This run uses the IHP SG13G2 PDK with a modified .lib file. The gates' delay, capacitance and power values were changed, so the results differ from those of the original IHP SG13G2. The other PDK files (.lef, .gds, wire RC) are unchanged.

--- config.mk ---
export PLATFORM = ihp-sg13g2
export DESIGN_NAME = uart_rx
export DESIGN_NICKNAME = d
export VERILOG_FILES = /design/src/rtl/uart_pkg.sv /design/src/rtl/uart_sync_2ff.sv /design/src/rtl/uart_rx.sv
export SDC_FILE = /design/constraint.sdc
export NUM_CORES = 1
export LEC_CHECK = 0
export BUFFER_PORTS_ARGS = -buffer_cell sg13g2_buf_2
export CORE_UTILIZATION = 45
export DETAILED_ROUTE_END_ITERATION = 16
export GPL_TIMING_DRIVEN = 0
export HOLD_SLACK_MARGIN = 0.15
export LIB_FILES = /design/modified/sg13g2_stdcell_typ_1p20V_25C.lib
export PLACE_DENSITY_LB_ADDON = 0.25
export SYNTH_ARGS = -nofsm -noshare
export SYNTH_HDL_FRONTEND = slang
export SYNTH_SLANG_ARGS = --single-unit
export TNS_END_PERCENT = 30
--- constraint.sdc ---
create_clock -name clk_i -period 1.2 [get_ports clk_i]
set_clock_uncertainty 0.1 [all_clocks]
set_input_delay 0.12 -clock clk_i [delete_from_list [all_inputs] [get_ports clk_i]]
set_output_delay 0.12 -clock clk_i [all_outputs]
set_load 0.02 [all_outputs]
--- src/rtl/uart_pkg.sv ---
// rtl/uart_pkg.sv - shared UART types, constants and baud helper
package uart_pkg;

    localparam int UART_DATA_BITS = 8;

    typedef enum logic [2:0] {
        IDLE,
        START,
        DATA,
        STOP,
        BREAK
    } uart_rx_state_t;

    function automatic int clks_per_bit(input int clk_freq, input int baud);
        return clk_freq / baud;
    endfunction

endpackage

--- src/rtl/uart_sync_2ff.sv ---
// rtl/uart_sync_2ff.sv - two-flop synchroniser with parameterised reset value
module uart_sync_2ff #(
    parameter logic RST_VAL = 1'b1
) (
    input  logic clk_i,
    input  logic rst_i,
    input  logic d_i,
    output logic q_o
);

    logic meta_q;
    logic sync_q;

    always_ff @(posedge clk_i or posedge rst_i) begin
        if (rst_i) begin
            meta_q <= RST_VAL;
            sync_q <= RST_VAL;
        end else begin
            meta_q <= d_i;
            sync_q <= meta_q;
        end
    end

    assign q_o = sync_q;

endmodule

--- src/rtl/uart_rx.sv ---
// rtl/uart_rx.sv - 8N1 UART receiver with valid/ready byte output and error pulses
module uart_rx
    import uart_pkg::*;
#(
    parameter int CLK_FREQ = 100_000_000,
    parameter int BAUD     = 115200
) (
    input  logic                      clk_i,
    input  logic                      rst_i,
    input  logic                      rx_i,
    output logic [UART_DATA_BITS-1:0] data_o,
    output logic                      valid_o,
    input  logic                      ready_i,
    output logic                      frame_err_o,
    output logic                      overrun_o
);

    localparam int CPB  = clks_per_bit(CLK_FREQ, BAUD);
    localparam int CW   = $clog2(CPB);
    localparam int HALF = CPB / 2;
    localparam logic [CW-1:0] CNT_BIT_END  = CW'(CPB - 1);
    localparam logic [CW-1:0] CNT_HALF_END = CW'(HALF - 1);

    generate
        if (CPB < 4) begin : g_cpb_check
            $error("uart_rx: CLKS_PER_BIT must be >= 4");
        end
    endgenerate

    logic rx_s;

    uart_sync_2ff #(.RST_VAL(1'b1)) u_sync (
        .clk_i (clk_i),
        .rst_i (rst_i),
        .d_i   (rx_i),
        .q_o   (rx_s)
    );

    uart_rx_state_t            state_q, state_d;
    logic [CW-1:0]             cnt_q, cnt_d;
    logic [2:0]                idx_q, idx_d;
    logic [UART_DATA_BITS-1:0] shift_q, shift_d;
    logic [UART_DATA_BITS-1:0] data_q, data_d;
    logic                      valid_q, valid_d;
    logic                      frame_err_q, frame_err_d;
    logic                      overrun_q, overrun_d;
    logic                      deliver;

    always_comb begin
        state_d     = state_q;
        cnt_d       = cnt_q;
        idx_d       = idx_q;
        shift_d     = shift_q;
        deliver     = 1'b0;
        frame_err_d = 1'b0;
        case (state_q)
            IDLE: begin
                if (!rx_s) begin
                    state_d = START;
                    cnt_d   = '0;
                end
            end
            START: begin
                if (cnt_q == CNT_HALF_END) begin
                    cnt_d = '0;
                    idx_d = '0;
                    // A start bit that is high again at its centre was only a glitch.
                    state_d = rx_s ? IDLE : DATA;
                end else begin
                    cnt_d = cnt_q + 1'b1;
                end
            end
            DATA: begin
                if (cnt_q == CNT_BIT_END) begin
                    shift_d = {rx_s, shift_q[UART_DATA_BITS-1:1]};
                    cnt_d   = '0;
                    idx_d   = idx_q + 1'b1;
                    if (idx_q == 3'd7) begin
                        state_d = STOP;
                    end
                end else begin
                    cnt_d = cnt_q + 1'b1;
                end
            end
            STOP: begin
                if (cnt_q == CNT_BIT_END) begin
                    cnt_d = '0;
                    if (rx_s) begin
                        deliver = 1'b1;
                        state_d = IDLE;
                    end else begin
                        frame_err_d = 1'b1;
                        state_d     = BREAK;
                    end
                end else begin
                    cnt_d = cnt_q + 1'b1;
                end
            end
            BREAK: begin
                if (rx_s) begin
                    state_d = IDLE;
                end
            end
            default: state_d = IDLE;
        endcase
    end

    // Holding register: a new byte may replace the old one only in the cycle it is accepted.
    always_comb begin
        data_d    = data_q;
        valid_d   = valid_q;
        overrun_d = 1'b0;
        if (deliver) begin
            if (!valid_q || ready_i) begin
                data_d  = shift_d;
                valid_d = 1'b1;
            end else begin
                overrun_d = 1'b1;
            end
        end else if (valid_q && ready_i) begin
            valid_d = 1'b0;
        end
    end

    always_ff @(posedge clk_i or posedge rst_i) begin
        if (rst_i) begin
            state_q     <= IDLE;
            cnt_q       <= '0;
            idx_q       <= '0;
            shift_q     <= '0;
            data_q      <= '0;
            valid_q     <= 1'b0;
            frame_err_q <= 1'b0;
            overrun_q   <= 1'b0;
        end else begin
            state_q     <= state_d;
            cnt_q       <= cnt_d;
            idx_q       <= idx_d;
            shift_q     <= shift_d;
            data_q      <= data_d;
            valid_q     <= valid_d;
            frame_err_q <= frame_err_d;
            overrun_q   <= overrun_d;
        end
    end

    assign data_o      = data_q;
    assign valid_o     = valid_q;
    assign frame_err_o = frame_err_q;
    assign overrun_o   = overrun_q;

endmodule

--- ihp-sg13g2_excerpts/config.mk ---
# From ihp-sg13g2/config.mk (excerpt)
# A value set with ?= is a default, which the design's own settings replace.
export DONT_USE_CELLS += \
sg13g2_lgcp_1 \
sg13g2_sighold \
sg13g2_slgcp_1 \
sg13g2_dfrbp_2
export IO_PLACER_V ?= Metal2
export IO_PLACER_H ?= Metal3
export CORE_MARGIN ?= 17.5
export PLACE_DENSITY ?= 0.65
export MIN_ROUTING_LAYER    ?= Metal2
export MAX_ROUTING_LAYER    ?= Metal5
--- ihp-sg13g2_excerpts/tech.lef ---
# From ihp-sg13g2/lef/sg13g2_tech.lef (excerpt)
LAYER Metal1
  TYPE ROUTING ;
  DIRECTION HORIZONTAL ;
  PITCH 0.42 ;
  WIDTH 0.16 ;
END Metal1
LAYER Metal2
  TYPE ROUTING ;
  DIRECTION VERTICAL ;
  PITCH 0.48 ;
  WIDTH 0.20 ;
END Metal2
LAYER Metal3
  TYPE ROUTING ;
  DIRECTION HORIZONTAL ;
  PITCH 0.42 ;
  WIDTH 0.20 ;
END Metal3
LAYER Metal4
  TYPE ROUTING ;
  DIRECTION VERTICAL ;
  PITCH 0.48 ;
  WIDTH 0.20 ;
END Metal4
LAYER Metal5
  TYPE ROUTING ;
  DIRECTION HORIZONTAL ;
  PITCH 0.42 ;
  WIDTH 0.20 ;
END Metal5
# From ihp-sg13g2/lef/sg13g2_stdcell.lef (excerpt)
SITE CoreSite
  CLASS CORE ;
  SIZE 0.48 BY 3.78 ;
END CoreSite
--- ihp-sg13g2_excerpts/setRC.tcl ---
# From ihp-sg13g2/setRC.tcl (excerpt)
# Resistance in kohm and capacitance in pF, per um of wire. Final timing uses extracted values instead.
set_layer_rc -layer Metal2 -resistance 2.53519E-03 -capacitance 1.69121E-04
set_layer_rc -layer Metal3 -resistance 1.54329E-03 -capacitance 1.82832E-04
set_layer_rc -layer Metal4 -resistance 6.31424E-04 -capacitance 1.66454E-04
set_layer_rc -layer Metal5 -resistance 6.84051E-04 -capacitance 8.57431E-05
set_wire_rc -signal -resistance 2.07259E-03 -capacitance 1.73072E-04
set_wire_rc -clock -resistance 2.48603E-03 -capacitance 1.44812E-04
--- ihp-sg13g2_excerpts/modified/cells.lib ---
/* Modified .lib (not the original IHP SG13G2 values) */
/* An excerpt, not the whole library; the values are the modified ones that the flow read. Cells:
   for some kinds of gate, the type with the most instances after synthesis (run 1). Some cells of
   the worst setup path after synthesis (run 1) are included. Delay tables are given for some arcs
   of that path, cut to the rows and columns near its slews and loads. Of an arc's conditions, only
   those that set its delay on the path are kept. The other tables are samples, cut to their first
   index points. Everything else is left out. */
/* /design/modified/sg13g2_stdcell_typ_1p20V_25C.lib (modified) */
library (sg13g2_stdcell_typ_1p20V_25C) {
  delay_model : table_lookup;
  capacitive_load_unit (1,pf);
  leakage_power_unit : "1pW";
  time_unit : "1ns";
  voltage_unit : "1V";
  nom_voltage : 1.2;
  power_lut_template (POWER_7x7ds1) {
    variable_1 : input_transition_time;
    variable_2 : total_output_net_capacitance;
  }
  lu_table_template (TIMING_DELAY_7x7ds1) {
    variable_1 : input_net_transition;
    variable_2 : total_output_net_capacitance;
  }
  power_lut_template (passive_POWER_7x1ds1) {
    variable_1 : input_transition_time;
  }
  cell (sg13g2_a21oi_1) {
    area : 9.072;
    cell_leakage_power : 61.8176;
    pin (Y) {
      direction : "output";
      function : "!((A1*A2)+B1)";
      timing () {
        related_pin : "B1";
        timing_sense : negative_unate;
        timing_type : combinational;
        when : "(A1 * !A2)";
        cell_rise (TIMING_DELAY_7x7ds1) {
          index_1 ("0.0186, 0.0966, 0.174");
          index_2 ("0.001, 0.0234, 0.039");
          values ( \
            "0.0274361, 0.110287, 0.166445", \
            "0.044314, 0.132134, 0.188446", \
            "0.0545989, 0.152968, 0.209868" \
          );
        }
      }
    }
    pin (A1) {
      direction : "input";
      capacitance : 0.00343587;
    }
    pin (A2) {
      direction : "input";
      capacitance : 0.00347642;
    }
    pin (B1) {
      direction : "input";
      capacitance : 0.00328125;
    }
  }
  cell (sg13g2_and4_1) {
    area : 14.5152;
    cell_leakage_power : 94.1836;
    pin (X) {
      direction : "output";
      function : "(A*B*C*D)";
      timing () {
        related_pin : "A";
        timing_sense : positive_unate;
        timing_type : combinational;
        cell_rise (TIMING_DELAY_7x7ds1) {
          index_1 ("0.0186, 0.0966, 0.174");
          index_2 ("0.001, 0.0234");
          values ( \
            "0.0967155, 0.167152", \
            "0.122281, 0.193301", \
            "0.143161, 0.214961" \
          );
        }
      }
    }
    pin (A) {
      direction : "input";
      capacitance : 0.00265414;
    }
    pin (B) {
      direction : "input";
      capacitance : 0.00279528;
    }
    pin (C) {
      direction : "input";
      capacitance : 0.00279013;
    }
    pin (D) {
      direction : "input";
      capacitance : 0.00279905;
    }
  }
  cell (sg13g2_buf_4) {
    area : 14.5152;
    cell_leakage_power : 256.389;
    pin (X) {
      direction : "output";
      function : "A";
      timing () {
        related_pin : "A";
        timing_sense : positive_unate;
        timing_type : combinational;
        cell_rise (TIMING_DELAY_7x7ds1) {
          index_1 ("0.0186, 0.0966, 0.174");
          index_2 ("0.001, 0.0936, 0.156");
          values ( \
            "0.0496039, 0.10253, 0.133346", \
            "0.0787934, 0.132548, 0.163203", \
            "0.0994483, 0.154934, 0.185471" \
          );
        }
      }
    }
    pin (A) {
      direction : "input";
      capacitance : 0.00388726;
    }
  }
  cell (sg13g2_dfrbpq_1) {
    area : 48.9888;
    cell_leakage_power : 255.258;
    pin (Q) {
      direction : "output";
      function : "IQ";
      timing () {
        related_pin : "CLK";
        timing_sense : non_unate;
        timing_type : rising_edge;
        cell_rise (TIMING_DELAY_7x7ds1) {
          index_1 ("0.0186, 0.0966");
          index_2 ("0.001, 0.0234");
          values ( \
            "0.10004, 0.141796", \
            "0.124085, 0.166209" \
          );
        }
      }
    }
    pin (CLK) {
      direction : "input";
      capacitance : 0.00310204;
      internal_power () {
        rise_power (passive_POWER_7x1ds1) {
          index_1 ("0.0186, 0.0966");
          values ( \
            "0.0114887, 0.0110869" \
          );
        }
      }
    }
    pin (D) {
      direction : "input";
      capacitance : 0.00158997;
    }
    pin (RESET_B) {
      direction : "input";
      capacitance : 0.00569706;
    }
    ff (IQ,IQN) {
      clear : "RESET_B'";
      clocked_on : "CLK";
      next_state : "D";
    }
  }
  cell (sg13g2_inv_1) {
    area : 5.4432;
    cell_leakage_power : 30.2415;
    pin (Y) {
      direction : "output";
      function : "!(A)";
      timing () {
        related_pin : "A";
        timing_sense : negative_unate;
        timing_type : combinational;
        cell_rise (TIMING_DELAY_7x7ds1) {
          index_1 ("0.0186, 0.0966");
          index_2 ("0.001, 0.0234, 0.039");
          values ( \
            "0.0133671, 0.055183, 0.0832891", \
            "0.0258917, 0.0827964, 0.112022" \
          );
        }
      }
    }
    pin (A) {
      direction : "input";
      capacitance : 0.00326889;
    }
  }
  cell (sg13g2_mux2_1) {
    area : 18.144;
    cell_leakage_power : 113.316;
    pin (X) {
      direction : "output";
      function : "(!S*A0)+(S*A1)";
      timing () {
        related_pin : "A0";
        timing_sense : positive_unate;
        timing_type : combinational;
        cell_rise (TIMING_DELAY_7x7ds1) {
          index_1 ("0.0186, 0.0966");
          index_2 ("0.001, 0.0234, 0.039");
          values ( \
            "0.0513233, 0.0972002, 0.126037", \
            "0.0743939, 0.120487, 0.149386" \
          );
        }
      }
      internal_power () {
        related_pin : "S";
        rise_power (POWER_7x7ds1) {
          index_1 ("0.0186, 0.0966");
          index_2 ("0.001, 0.0234");
          values ( \
            "0.00698911, 0.00728217", \
            "0.00691878, 0.00719698" \
          );
        }
      }
    }
    pin (A0) {
      direction : "input";
      capacitance : 0.00392058;
    }
    pin (A1) {
      direction : "input";
      capacitance : 0.0040673;
    }
    pin (S) {
      direction : "input";
      capacitance : 0.00712094;
    }
  }
  cell (sg13g2_nand4_1) {
    area : 10.8864;
    cell_leakage_power : 37.5444;
    pin (Y) {
      direction : "output";
      function : "!(A*B*C*D)";
      timing () {
        related_pin : "C";
        timing_sense : negative_unate;
        timing_type : combinational;
        cell_fall (TIMING_DELAY_7x7ds1) {
          index_1 ("0.0186, 0.0966, 0.174");
          index_2 ("0.001, 0.0234");
          values ( \
            "0.0673112, 0.218547", \
            "0.089114, 0.244037", \
            "0.104349, 0.266195" \
          );
        }
      }
      timing () {
        related_pin : "D";
        timing_sense : negative_unate;
        timing_type : combinational;
        cell_fall (TIMING_DELAY_7x7ds1) {
          index_1 ("0.174, 0.3294");
          index_2 ("0.001, 0.0234");
          values ( \
            "0.107525, 0.266421", \
            "0.129616, 0.300913" \
          );
        }
      }
    }
    pin (A) {
      direction : "input";
      capacitance : 0.0027849;
    }
    pin (B) {
      direction : "input";
      capacitance : 0.00292003;
    }
    pin (C) {
      direction : "input";
      capacitance : 0.0029382;
    }
    pin (D) {
      direction : "input";
      capacitance : 0.00290936;
    }
  }
  cell (sg13g2_nor2_1) {
    area : 7.2576;
    cell_leakage_power : 32.3402;
    pin (Y) {
      direction : "output";
      function : "!(A+B)";
    }
    pin (A) {
      direction : "input";
      capacitance : 0.00288865;
    }
    pin (B) {
      direction : "input";
      capacitance : 0.00277311;
    }
  }
  cell (sg13g2_nor4_2) {
    area : 21.7728;
    pin (Y) {
      direction : "output";
      function : "!(A+B+C+D)";
      timing () {
        related_pin : "C";
        timing_sense : negative_unate;
        timing_type : combinational;
        cell_rise (TIMING_DELAY_7x7ds1) {
          index_1 ("0.0966, 0.174, 0.3294");
          index_2 ("0.001, 0.0468");
          values ( \
            "0.105952, 0.361219", \
            "0.120594, 0.383564", \
            "0.141594, 0.428841" \
          );
        }
      }
    }
    pin (A) {
      direction : "input";
      capacitance : 0.00547094;
    }
    pin (B) {
      direction : "input";
      capacitance : 0.0054313;
    }
    pin (C) {
      direction : "input";
      capacitance : 0.00538846;
    }
    pin (D) {
      direction : "input";
      capacitance : 0.00525727;
    }
  }
  cell (sg13g2_o21ai_1) {
    area : 9.072;
    cell_leakage_power : 60.7872;
    pin (Y) {
      direction : "output";
      function : "!((A1+A2)*B1)";
      timing () {
        related_pin : "A1";
        timing_sense : negative_unate;
        timing_type : combinational;
        cell_rise (TIMING_DELAY_7x7ds1) {
          index_1 ("0.0186, 0.0966, 0.174");
          index_2 ("0.001, 0.0234, 0.039");
          values ( \
            "0.043447, 0.145358, 0.21514", \
            "0.0619764, 0.166421, 0.236387", \
            "0.0740246, 0.184447, 0.254669" \
          );
        }
      }
      internal_power () {
        related_pin : "B1";
        rise_power (POWER_7x7ds1) {
          index_1 ("0.0186, 0.0966, 0.174");
          index_2 ("0.001, 0.0234, 0.039");
          values ( \
            "0.00119104, 0.00155222, 0.00154686", \
            "0.00108318, 0.00138622, 0.00141363", \
            "0.00118746, 0.00128449, 0.00138039" \
          );
        }
      }
    }
    pin (A1) {
      direction : "input";
      capacitance : 0.00387728;
    }
    pin (A2) {
      direction : "input";
      capacitance : 0.00384169;
    }
    pin (B1) {
      direction : "input";
      capacitance : 0.00369107;
    }
  }
  cell (sg13g2_or2_1) {
    area : 9.072;
    cell_leakage_power : 50.5538;
    pin (X) {
      direction : "output";
      function : "(A+B)";
      timing () {
        related_pin : "A";
        timing_sense : positive_unate;
        timing_type : combinational;
        cell_rise (TIMING_DELAY_7x7ds1) {
          index_1 ("0.0186, 0.0966");
          index_2 ("0.001, 0.0234, 0.039");
          values ( \
            "0.0366384, 0.0795216, 0.107753", \
            "0.0607948, 0.104018, 0.132284" \
          );
        }
      }
    }
    pin (A) {
      direction : "input";
      capacitance : 0.00293781;
    }
    pin (B) {
      direction : "input";
      capacitance : 0.00273357;
    }
  }
  cell (sg13g2_xor2_1) {
    area : 14.5152;
    cell_leakage_power : 131.22;
    pin (X) {
      direction : "output";
      function : "(A^B)";
      timing () {
        related_pin : "B";
        timing_sense : positive_unate;
        timing_type : combinational;
        when : "!A";
        cell_fall (TIMING_DELAY_7x7ds1) {
          index_1 ("0.0186, 0.0966, 0.174");
          index_2 ("0.001, 0.0234");
          values ( \
            "0.0736777, 0.129107", \
            "0.102082, 0.158826", \
            "0.121424, 0.179596" \
          );
        }
      }
    }
    pin (A) {
      direction : "input";
      capacitance : 0.00769866;
    }
    pin (B) {
      direction : "input";
      capacitance : 0.00688172;
    }
  }
}
The following results are with the modified .lib, not the original.
* Word level (Yosys, flattened, before mapping)
Cells that the tools add are included.
** Operators by class
- Add/sub/neg operators :: 2
- Multipliers :: 0
- Div/mod/pow operators :: 0
- Order comparisons :: 0
- Equal/unequal tests :: 14
- Shifts and indexed selects :: 0
- Muxes and demuxes :: 29
- Bitwise logic cells :: 0
- Reductions and logical operators :: 13
** Operator list (number)
- two-way mux 10 bit :: 3
- one-hot mux 10 bit (3 select lines) :: 1
- two-way mux 3 bit :: 9
- two-way mux 8 bit :: 2
- one-hot mux 3 bit (5 select lines) :: 1
- two-way mux 1 bit :: 11
- adder 10 x 1 -> 10 bit (second input constant) :: 1
- equality test 10 bit (second input constant) :: 1
- equality test 10 x 9 -> 1 bit (second input constant) :: 1
- != test 2 bit (second input constant) :: 5
- equality test 3 x 2 -> 1 bit (second input constant) :: 2
- equality test 3 bit (second input constant) :: 2
- one-hot mux 3 bit (2 select lines) :: 1
- AND reduction 2 bit :: 3
- AND reduction 6 bit :: 1
- != test 2 x 1 -> 1 bit (second input constant) :: 2
- nonzero test 2 bit :: 2
- adder 3 x 1 -> 3 bit (second input constant) :: 1
- equality test 3 x 1 -> 1 bit (second input constant) :: 1
- logical NOT 3 bit :: 1
- AND reduction 3 bit :: 1
- nonzero test 3 bit :: 1
- two-way mux 2 bit :: 1
- OR reduction 2 bit :: 1
- 3 further kinds :: 3
** Storage, ports and cells
- Register bits after elaboration :: 37
- Latch bits :: 0
- Memory bits (writable) :: 0
- Bits in read-only memories :: 0
- Input port bits :: 4
- Output and inout bits :: 11
- Word-level logic and storage cells :: 68
- Memories kept :: 0

* Logic depth before layout (Yosys ltp)
Gate-level depths: netlist (run 1).
- Word-level depth :: 5
- Mapped depth :: 7
- Depth with buffers taken out :: 5

* By module
Synthesis (run 1) repeated with hierarchy kept, for this count alone.
** Second synthesis, totals
- Cell total of the unflattened synthesis :: 170
- Area, all modules :: 3224.1 um2
** Modules (own cells, without submodules)
- uart_rx :: instances 1, cells an instance 165, area each 3104.4 um2, seq. area each 1714.6 um2
- uart_sync_2ff :: instances 1, cells an instance 5, area each 119.8 um2, seq. area each 98.0 um2

* Least setup slack after synthesis (run 1)
No wires, ideal clock.
- Path kind :: flip-flop to flip-flop
- Start point :: register cnt_q[2]
- End point :: register cnt_q[9]
- Setup time :: 0.076 ns
- Arrival :: 0.800 ns
- Data required time :: 1.024 ns
- Setup slack :: 0.224 ns
- Stages on the path, launching flop included :: 6
- Buffers on the path :: 0
- Period minus slack after synthesis :: 0.976 ns
- Cells stage by stage :: dfrbpq_1 nand4_1 nor4_2 nand4_1 xor2_1 a21oi_1
** On the way
- Cells in the longest elaborated chain, start to end :: 3
- Elaborated cells on any way between the ends :: 6
- Those cells by class :: 1 x add/sub; 2 x eq/ne; 3 x mux
** Ends and longest elaborated chain
- from (decl) :: line uart_rx.sv:40 : logic [CW-1:0] cnt_q, cnt_d;
- from (signal assigned) :: line uart_rx.sv:137 : cnt_q <= cnt_d;
- adder 10 x 1 -> 10 bit, or another cell as far along :: line uart_rx.sv:70, uart_rx.sv:82, uart_rx.sv:96
- two-way mux 10 bit, on equally long branches :: line uart_rx.sv:64, uart_rx.sv:74, uart_rx.sv:86
- one-hot mux 10 bit (3 select lines) (*) :: line uart_rx.sv:56 : case (state_q)
Mark *: on every way between the ends. The rest lies on a longest branch, timed or not.
A chain may end at the register's enable or synchronous reset.

* Final worst setup path (run 1)
- Start point :: register cnt_q[6]
- End point :: register data_q[4], in the netlist data_o[4]
** On the way
- Elaborated cells on any way between the ends :: 6
- Those cells by class :: 1 x eq/ne; 4 x mux; 1 x reduce/logical
** RTL lines
- equality test 10 bit :: line uart_rx.sv:74 : if (cnt_q == CNT_BIT_END) begin
- two-way mux 8 bit :: line uart_rx.sv:74
- two-way mux 8 bit :: line uart_rx.sv:56
- net shift_d[4] :: line uart_rx.sv:42 : logic [UART_DATA_BITS-1:0] shift_q, shift_d;
- to (signal assigned) :: line uart_rx.sv:140 : data_q <= data_d;
- to (decl) :: line uart_rx.sv:43 : logic [UART_DATA_BITS-1:0] data_q, data_d;
The timed path passes the listed nets, and every way through them passes these cells.

* The excerpt's cells in the synthesized netlist (run 1)
** Cells by type
- dfrbpq_1 :: number 37, total area 1812.6 um2
- o21ai_1 :: number 16, total area 145.2 um2
- mux2_1 :: number 15, total area 272.2 um2
- a21oi_1 :: number 14, total area 127.0 um2
- nor2_1 :: number 13, total area 94.3 um2
- inv_1 :: number 10, total area 54.4 um2
- nand4_1 :: number 8, total area 87.1 um2
- or2_1 :: number 4, total area 36.3 um2
- and4_1 :: number 2, total area 29.0 um2
- buf_4 :: number 2, total area 29.0 um2
- xor2_1 :: number 2, total area 29.0 um2
- nor4_2 :: number 1, total area 21.8 um2
- types not in the excerpt (16) :: number 54, total area 526.2 um2
- all cells :: number 178, total area 3264.1 um2

* Worst setup path after synthesis (run 1), arc by arc
No wires, ideal clock.
** Launch
- Path kind :: flip-flop to flip-flop
- Clock arrival at the launching flip-flop :: 0.0000 ns
** Arc by arc
- dfrbpq_1 :: timing arc CLK -> Q, edges rise -> rise, input transition 0.0000 ns, output load 0.0200 pF, arc delay 0.1296 ns
- nand4_1 :: timing arc C -> Y, edges rise -> fall, input transition 0.0576 ns, output load 0.0141 pF, arc delay 0.1679 ns
- nor4_2 :: timing arc C -> Y, edges fall -> rise, input transition 0.1617 ns, output load 0.0164 pF, arc delay 0.2063 ns
- nand4_1 :: timing arc D -> Y, edges rise -> fall, input transition 0.1906 ns, output load 0.0068 pF, arc delay 0.1512 ns
- xor2_1 :: timing arc B -> X, edges fall -> fall, input transition 0.1017 ns, output load 0.0032 pF, arc delay 0.1090 ns
- a21oi_1 :: timing arc B1 -> Y, edges fall -> rise, input transition 0.0496 ns, output load 0.0016 pF, arc delay 0.0363 ns
** At the end point
- Arrival :: 0.8002 ns
- Data required time :: 1.0242 ns
- Setup slack :: 0.2240 ns

The following results are with the modified .lib, not the original.
==> results of run 1 <==
[cell usage after synthesis (3+ instances only)]
| cell type | instances | area (um^2) |
|---|---|---|
| nor2b_1 | 5 | 45.4 |
| inv_1 | 10 | 54.4 |
| nor3_1 | 7 | 63.5 |
| nor2_1 | 13 | 94.3 |
| nand2_1 | 8 | 58.1 |
| or2_1 | 4 | 36.3 |
| nand3_1 | 7 | 63.5 |
| a21oi_1 | 14 | 127 |
| nand4_1 | 8 | 87.1 |
| mux2_1 | 15 | 272 |
| nand3b_1 | 3 | 38.1 |
| dfrbpq_1 | 37 | 1810 |
| nor4_1 | 4 | 43.5 |
| a21o_1 | 4 | 50.8 |
| o21ai_1 | 16 | 145 |
| nand2b_1 | 6 | 54.4 |
[state kept, by name, indices dropped and copies added, names as in the netlist]
| name | flops |
|---|---|
| u_sync.q_o | 1 |
| u_sync.meta_q | 1 |
| overrun_o | 1 |
| data_o | 8 |
| shift_q | 8 |
| cnt_q | 10 |
| valid_o | 1 |
| state_q | 3 |
| frame_err_o | 1 |
| idx_q | 3 |
[worst paths after layout]
path                       cells past startpoint                    end            startpoint  slack, ns
min                                            2   cnt_q[5]$_DFFE_PP0P_  cnt_q[5]$_DFFE_PP0P_       0.15
min reg2reg                                    2   cnt_q[5]$_DFFE_PP0P_  cnt_q[5]$_DFFE_PP0P_       0.15
max reg2reg                                    7  data_o[4]$_DFFE_PP0P_  cnt_q[6]$_DFFE_PP0P_       0.04
max in group asynchronous                      6   shift_q[5]$_DFF_PP0_                 rst_i       0.17
min in group asynchronous                      3   shift_q[1]$_DFF_PP0_                 rst_i       0.28
max                                            7  data_o[4]$_DFFE_PP0P_  cnt_q[6]$_DFFE_PP0P_       0.04
[cell usage in the layout, fill, tap and decap left out]
cell type	synthesis	routed
dlygate4sd3_1	0	34
nand3_1	7	7
nor4_1	4	3
dfrbpq_1	37	37
a221oi_1	1	1
buf_4	2	12
and2_1	1	1
buf_1	2	13
and4_1	2	2
nor2_1	13	13
nand3b_1	3	3
xor2_1	2	2
nor2b_2	1	3
inv_1	10	13
nand4_1	8	8
nand2_1	8	8
xnor2_1	1	1
o21ai_1	16	16
or4_1	1	1
a21o_1	4	4
mux2_1	15	15
nor3_1	7	7
or2_1	4	4
nand2b_1	6	6
nor2b_1	5	3
or2_2	1	1
a21oi_1	14	14
buf_2	2	20
nor4_2	1	2
[layout make-up]
type | count | area, um^2
Clock buffer | 9 | 131
Multi-Input combinational cell | 125 | 1350
Inverter | 10 | 54.4
Timing Repair Buffer | 64 | 806
Buffer | 6 | 68.9
Clock inverter | 3 | 16.3
Sequential cell | 37 | 1810
Fill cell | 371 | 2780
[metrics by stage]
step	instance area, um^2	hold WS [ns]	instances	utilization [%]
final	4240	0.154	254	60.4
after CTS	4150	0.155	246	59.1
after global routing	4240	0.168	254	60.4
after detailed placement	3450	0.0189	200	49.1
after floorplan	3260	0.0167	178	-
after global placement	3390	0.0177	192	48.3
[metal layers]
metal / routed length, um / vias up / global-route usage, % / share of wire (%)
Metal5: 18 / - / 0 / 0.29
Metal2: 3330 / 746 / 17.3 / 54
Metal4: 276 / 2 / 0.364 / 4.5
Metal3: 2490 / 55 / 9.11 / 41
Metal1: - / 819 / - / -
[worst max-delay path: stages, from the launching register on]
cell      delay [ns]
dfrbpq_1        0.16
nor2b_2         0.15
nand3_1         0.13
or4_1           0.17
buf_4           0.07
buf_2           0.10
mux2_1          0.11
mux2_1          0.08
[report_power, final]
| part | internal (uW) | total [uW] | switching [uW] |
|---|---|---|---|
| clock network | 246 | 544 | 297 |
| logic | 185 | 329 | 145 |
| registers | 1840 | 1910 | 64.1 |
[logic make-up (layout without fill, tap and decap cells)]
group / Yosys count / count (layout) / synth area share, %
XOR/XNOR: 3 / 3 / 1.33
AND/OR/NAND/NOR: 72 / 72 / 20.9
AO/OA/AOI/OAI: 35 / 35 / 10.3
multiplexers: 15 / 15 / 8.34
flip-flops: 37 / 37 / 55.5
buffers and inverters: 16 / 92 / 3.56
[timing repair]
| action | in CTS | in global routing |
|---|---|---|
| setup buffers | 0 | 8 |
| endpoints found under the setup margin | 0 | 22 |
| gates resized for setup | 0 | 6 |
| endpoints found under the hold margin | 33 | 0 |
| hold buffers | 34 | 0 |
==> impl_metrics.env, run 1 <==
export IMPL_status="finished, final reports clean"
export IMPL_power_density_mw_per_mm2=655
export IMPL_chipHeight_um=120
export IMPL_hold_viol=0
export IMPL_layout_worst_path_cycle_share_pct=96.6
export IMPL_die_area_mm2=0.0144
export IMPL_die_w_um=120
export IMPL_drive_gt1_share_pct=15.0
export IMPL_via_count=1622
export IMPL_fanout_violations=0
export IMPL_setup_ws_ns=0.0403
export IMPL_crit_type="reg -> reg"
export IMPL_ir_worst_vdd_mv=4.49
export IMPL_initial_core_util_pct=46.5
export IMPL_synth_seq_area_share_pct=55.5
export IMPL_synth_cell_types=28
export IMPL_tightest_slew_ns=0.287
export IMPL_grt_antenna_before_repair=0
export IMPL_leakagePower_uw=0.121
export IMPL_synth_area_per_cell_um2=18.3
export IMPL_cts_buffer_depth=2
export IMPL_post_route_min_period_ns=1.16
export IMPL_synth_nets=182
export IMPL_numCtsBuffers=9
export IMPL_hold_class="reg -> reg"
export IMPL_globalplace_congestion=0.447
export IMPL_io_buffers=14
export IMPL_cp_data_required_time_ns=1.18
export IMPL_first_pass_iters=4
export IMPL_clock_root_buffer="buf_4"
export IMPL_antenna_left=0
export IMPL_power_total_uw=2780
export IMPL_totalWireLength_mm=6.12
export IMPL_synth_main_ff_cell="dfrbpq_1"
export IMPL_ios=15
export IMPL_drv_slew=0
export IMPL_cts_sinks=37
export IMPL_yosysWarnings=1
export IMPL_nNetsFinal=257
export IMPL_netlist_instances=178
export IMPL_dp_hpwl_mm=4.07
export IMPL_grt_pass1_vias=1690
export IMPL_core_mm2=0.00703
export IMPL_worstSetupStartpointType="flop"
export IMPL_htreeDepth=3
export IMPL_drt_iter0_drc=113
export IMPL_clkTransAtPathRegs_ns=0.03
export IMPL_max_slew_margin_rel_pct=88.5
export IMPL_cp_max_fo=8
export IMPL_n_antenna_cell=0
export IMPL_timing_fmax_mhz=862
export IMPL_dp_slack_ns=0.0202
export IMPL_num_rows=22
export IMPL_synth_seq_cells=37
export IMPL_setup_tns_final_ns=0
export IMPL_crit_arrival_ns=1.14
export IMPL_grt_usage_pct=6.43
export IMPL_grt_max_degree=9
export IMPL_grt_overflow=0
export IMPL_drc_errors=0
export IMPL_final_setup_viol_count=0
export IMPL_end_kind="flop"
export IMPL_wl_per_cell_um=24.1
export IMPL_synth_area_mm2=0.00326
export IMPL_drv_cap=0
export IMPL_grt_pass1_wl_mm=10.2
export IMPL_vias_per_cell=6.39
export IMPL_rsz0062_at_grt="true"
export IMPL_taps=0
export IMPL_clk_latency_ns=0.15
export IMPL_cts_tree="done"
export IMPL_syn_to_final_growth_pct=30.0
Power figures use the tool's default switching activity.
==> run 2: changes to the inputs <==
--- a/config.mk
+++ b/config.mk
@@ -11,7 +11,6 @@
 export GPL_TIMING_DRIVEN = 0
 export HOLD_SLACK_MARGIN = 0.15
 export LIB_FILES = /design/modified/sg13g2_stdcell_typ_1p20V_25C.lib
-export PLACE_DENSITY_LB_ADDON = 0.25
 export SYNTH_ARGS = -nofsm -noshare
 export SYNTH_HDL_FRONTEND = slang
 export SYNTH_SLANG_ARGS = --single-unit
The following results are with the modified .lib, not the original.
==> run 2 against run 1 <==
Net effect: sequential share of layout area grew 0.41 points; final cell count shrank 0.79%; core utilization shrank 0.57 points; sequential power is essentially flat; critical path depth shrank 1; highest routed layer is now Metal4.
==> impl_metrics.env, run 2 (same netlist as run 1, synthesis figures left out) <==
export IMPL_cp_max_fo=8
export IMPL_vias_per_cell=6.29
export IMPL_largest_register_ffs=10
export IMPL_die_w_um=120
export IMPL_numCtsBuffers=9
export IMPL_status="finished, final reports clean"
export IMPL_clkTransAtPathRegs_ns=0.03
export IMPL_nNetsFinal=255
export IMPL_antenna_left=0
export IMPL_min_delay_start="idx_q[1]$_DFFE_PP0P_"
export IMPL_crit_type="reg -> reg"
export IMPL_p_comb_share_pct=11.3
export IMPL_leakagePower_uw=0.122
export IMPL_drv_cap=0
export IMPL_metal2_length_mm=3.33
export IMPL_setup_tns_final_ns=0
export IMPL_holdPathEnd="idx_q[2]$_DFFE_PP0P_"
export IMPL_via_count=1586
export IMPL_htreeDepth=3
export IMPL_p_sw_uw=510
export IMPL_grt_antenna_before_repair=0
export IMPL_fanout_violations=0
export IMPL_r2r_end="data_o[3]$_DFFE_PP0P_"
export IMPL_holdWs_ns=0.157
export IMPL_cts_buffer_depth=2
export IMPL_worstSetupStartpointType="flop"
export IMPL_wl_per_cell_um=23.8
export IMPL_hold_viol=0
export IMPL_timing_rr_start="u_sync.q_o$_DFF_PP1_"
export IMPL_power_density_mw_per_mm2=660
export IMPL_syn_to_final_growth_pct=28.7
export IMPL_grt_pass1_wl_mm=9.88
export IMPL_clock_root_buffer="buf_4"
export IMPL_n_antenna_cell=0
export IMPL_core_mm2=0.00703
export IMPL_swShare_pct=18.4
export IMPL_post_route_min_period_ns=1.14
export IMPL_globalplace_congestion=0.445
export IMPL_max_slew_margin_rel_pct=90.1
export IMPL_io_buffers=14
export IMPL_taps=0
export IMPL_grt_usage_pct=6.17
export IMPL_tightest_slew_ns=0.248
export IMPL_r2r_setup_slack_ns=0.06
export IMPL_chipHeight_um=120
export IMPL_grt_pass1_vias=1604
export IMPL_num_rows=22
export IMPL_end_kind="flop"
export IMPL_pwr_share_seq_pct=69.0
export IMPL_drt_iter0_drc=109
export IMPL_initial_core_util_pct=46.5
export IMPL_grt_overflow=0
export IMPL_rsz0062_at_grt="false"
export IMPL_grt_max_degree=9
export IMPL_p_clk_share_pct=19.7
export IMPL_ios=15
export IMPL_crit_arrival_ns=1.11
export IMPL_route_metal4_wl_um=193
export IMPL_drc_errors=0
export IMPL_layout_commonest_cell="dfrbpq_1"
export IMPL_layout_worst_path_cycle_share_pct=94.9
export IMPL_dp_hpwl_mm=4.09
export IMPL_cts_sinks=37
export IMPL_reg2reg_depth=6
export IMPL_cp_data_required_time_ns=1.17
export IMPL_hold_class="reg -> reg"
export IMPL_ir_worst_vdd_mv=5.11
export IMPL_cts_tree="done"
export IMPL_first_pass_iters=4
export IMPL_internal_power_uw=2260
export IMPL_top_register="cnt_q"
export IMPL_timing_fmax_mhz=878
export IMPL_die_area_mm2=0.0144
export IMPL_final_setup_viol_count=0
export IMPL_holdPathStages=3
export IMPL_route_metal3_wl_mm=2.47
export IMPL_drive_gt1_share_pct=13.9
export IMPL_totalWireLength_mm=6.00
export IMPL_final_cell_mix="dfrbpq_1 (37), dlygate4sd3_1 (33), buf_2 (19), o21ai_1 (16), mux2_1 (15)"
export IMPL_drv_slew=0
export IMPL_clk_latency_ns=0.15
-- run 2: cell count changes in the layout (fill, tap and decap cells not counted) --
| cell | change |
|---|---|
| nor2b_1 | +1 |
| nor4_1 | +1 |
| nor2b_2 | -1 |
| dlygate4sd3_1 | -1 |
| buf_2 | -1 |
| nor4_2 | -1 |
-- run 2: worst max-delay path by stage --
stage,depth (start not counted),endpoint,slack [ns],start
2_1_floorplan,5,cnt_q[9]$_DFFE_PP0P_,0.22,cnt_q[2]$_DFFE_PP0P_
3_3_place_gp,5,cnt_q[8]$_DFFE_PP0P_,0.1,cnt_q[2]$_DFFE_PP0P_
3_5_place_dp,7,data_o[3]$_DFFE_PP0P_,0.009,cnt_q[6]$_DFFE_PP0P_
4_1_cts,7,data_o[3]$_DFFE_PP0P_,0.004,cnt_q[6]$_DFFE_PP0P_
5_1_grt,5,shift_q[1]$_DFF_PP0_,0.001,cnt_q[9]$_DFFE_PP0P_
6_report,6,data_o[3]$_DFFE_PP0P_,0.06,u_sync.q_o$_DFF_PP1_
-- run 2: power by group through the flow --
| stage | clock network (uW) | logic [uW] | registers [uW] |
|---|---|---|---|
| after detailed placement | 0 | 207 | 1930 |
| after global placement | 0 | 193 | 1920 |
| final | 547 | 312 | 1910 |
| after CTS | 556 | 304 | 1910 |
| after floorplan | 0 | 167 | 1910 |
| after global routing | 605 | 342 | 1920 |
-- run 2: final cells by class --
type	instances	area, um^2
fill	372	2820
timing repair buffer	62	780
clock buffer	9	131
inverter	10	54.4
buffer	6	68.9
sequential	37	1810
clock inverter	3	16.3
multi-input combinational	125	1340
-- run 2: repair_timing --
| item | 4_1_cts | 5_1_grt |
|---|---|---|
| setup buffers | 0 | 6 |
| setup endpoints to repair | 0 | 20 |
| hold buffers | 33 | 0 |
| gates resized for setup | 0 | 4 |
| endpoints found under the hold margin | 32 | 0 |
-- run 2: metal layers --
metal	global-route usage [%]	share of wire [%]	vias to the layer above
Metal5	0	0	-
Metal4	0.132	3.2	0
Metal3	9.04	41	42
Metal2	16.4	56	732
Metal1	-	-	812
-- run 2: critical path, cell delays in order, from the launching register on --
cell and delay [ns]:
dfrbpq_1 0.12, dlygate4sd3_1 0.30, inv_1 0.05, nand3_1 0.11, nor4_1 0.14, buf_4 0.13
mux2_1 0.11
-- run 2: per-stage QoR --
step	setup WS [ns]	util (%)	power (uW)	cells	instance area (um^2)
after floorplan	0.224	-	2070	178	3260
final	0.0614	59.8	2770	252	4200
after global placement	0.0988	48.3	2120	192	3390
after global routing	0.00128	59.8	2870	252	4200
after CTS	0.00418	59.0	2770	246	4140
after detailed placement	0.00908	49.2	2140	201	3460
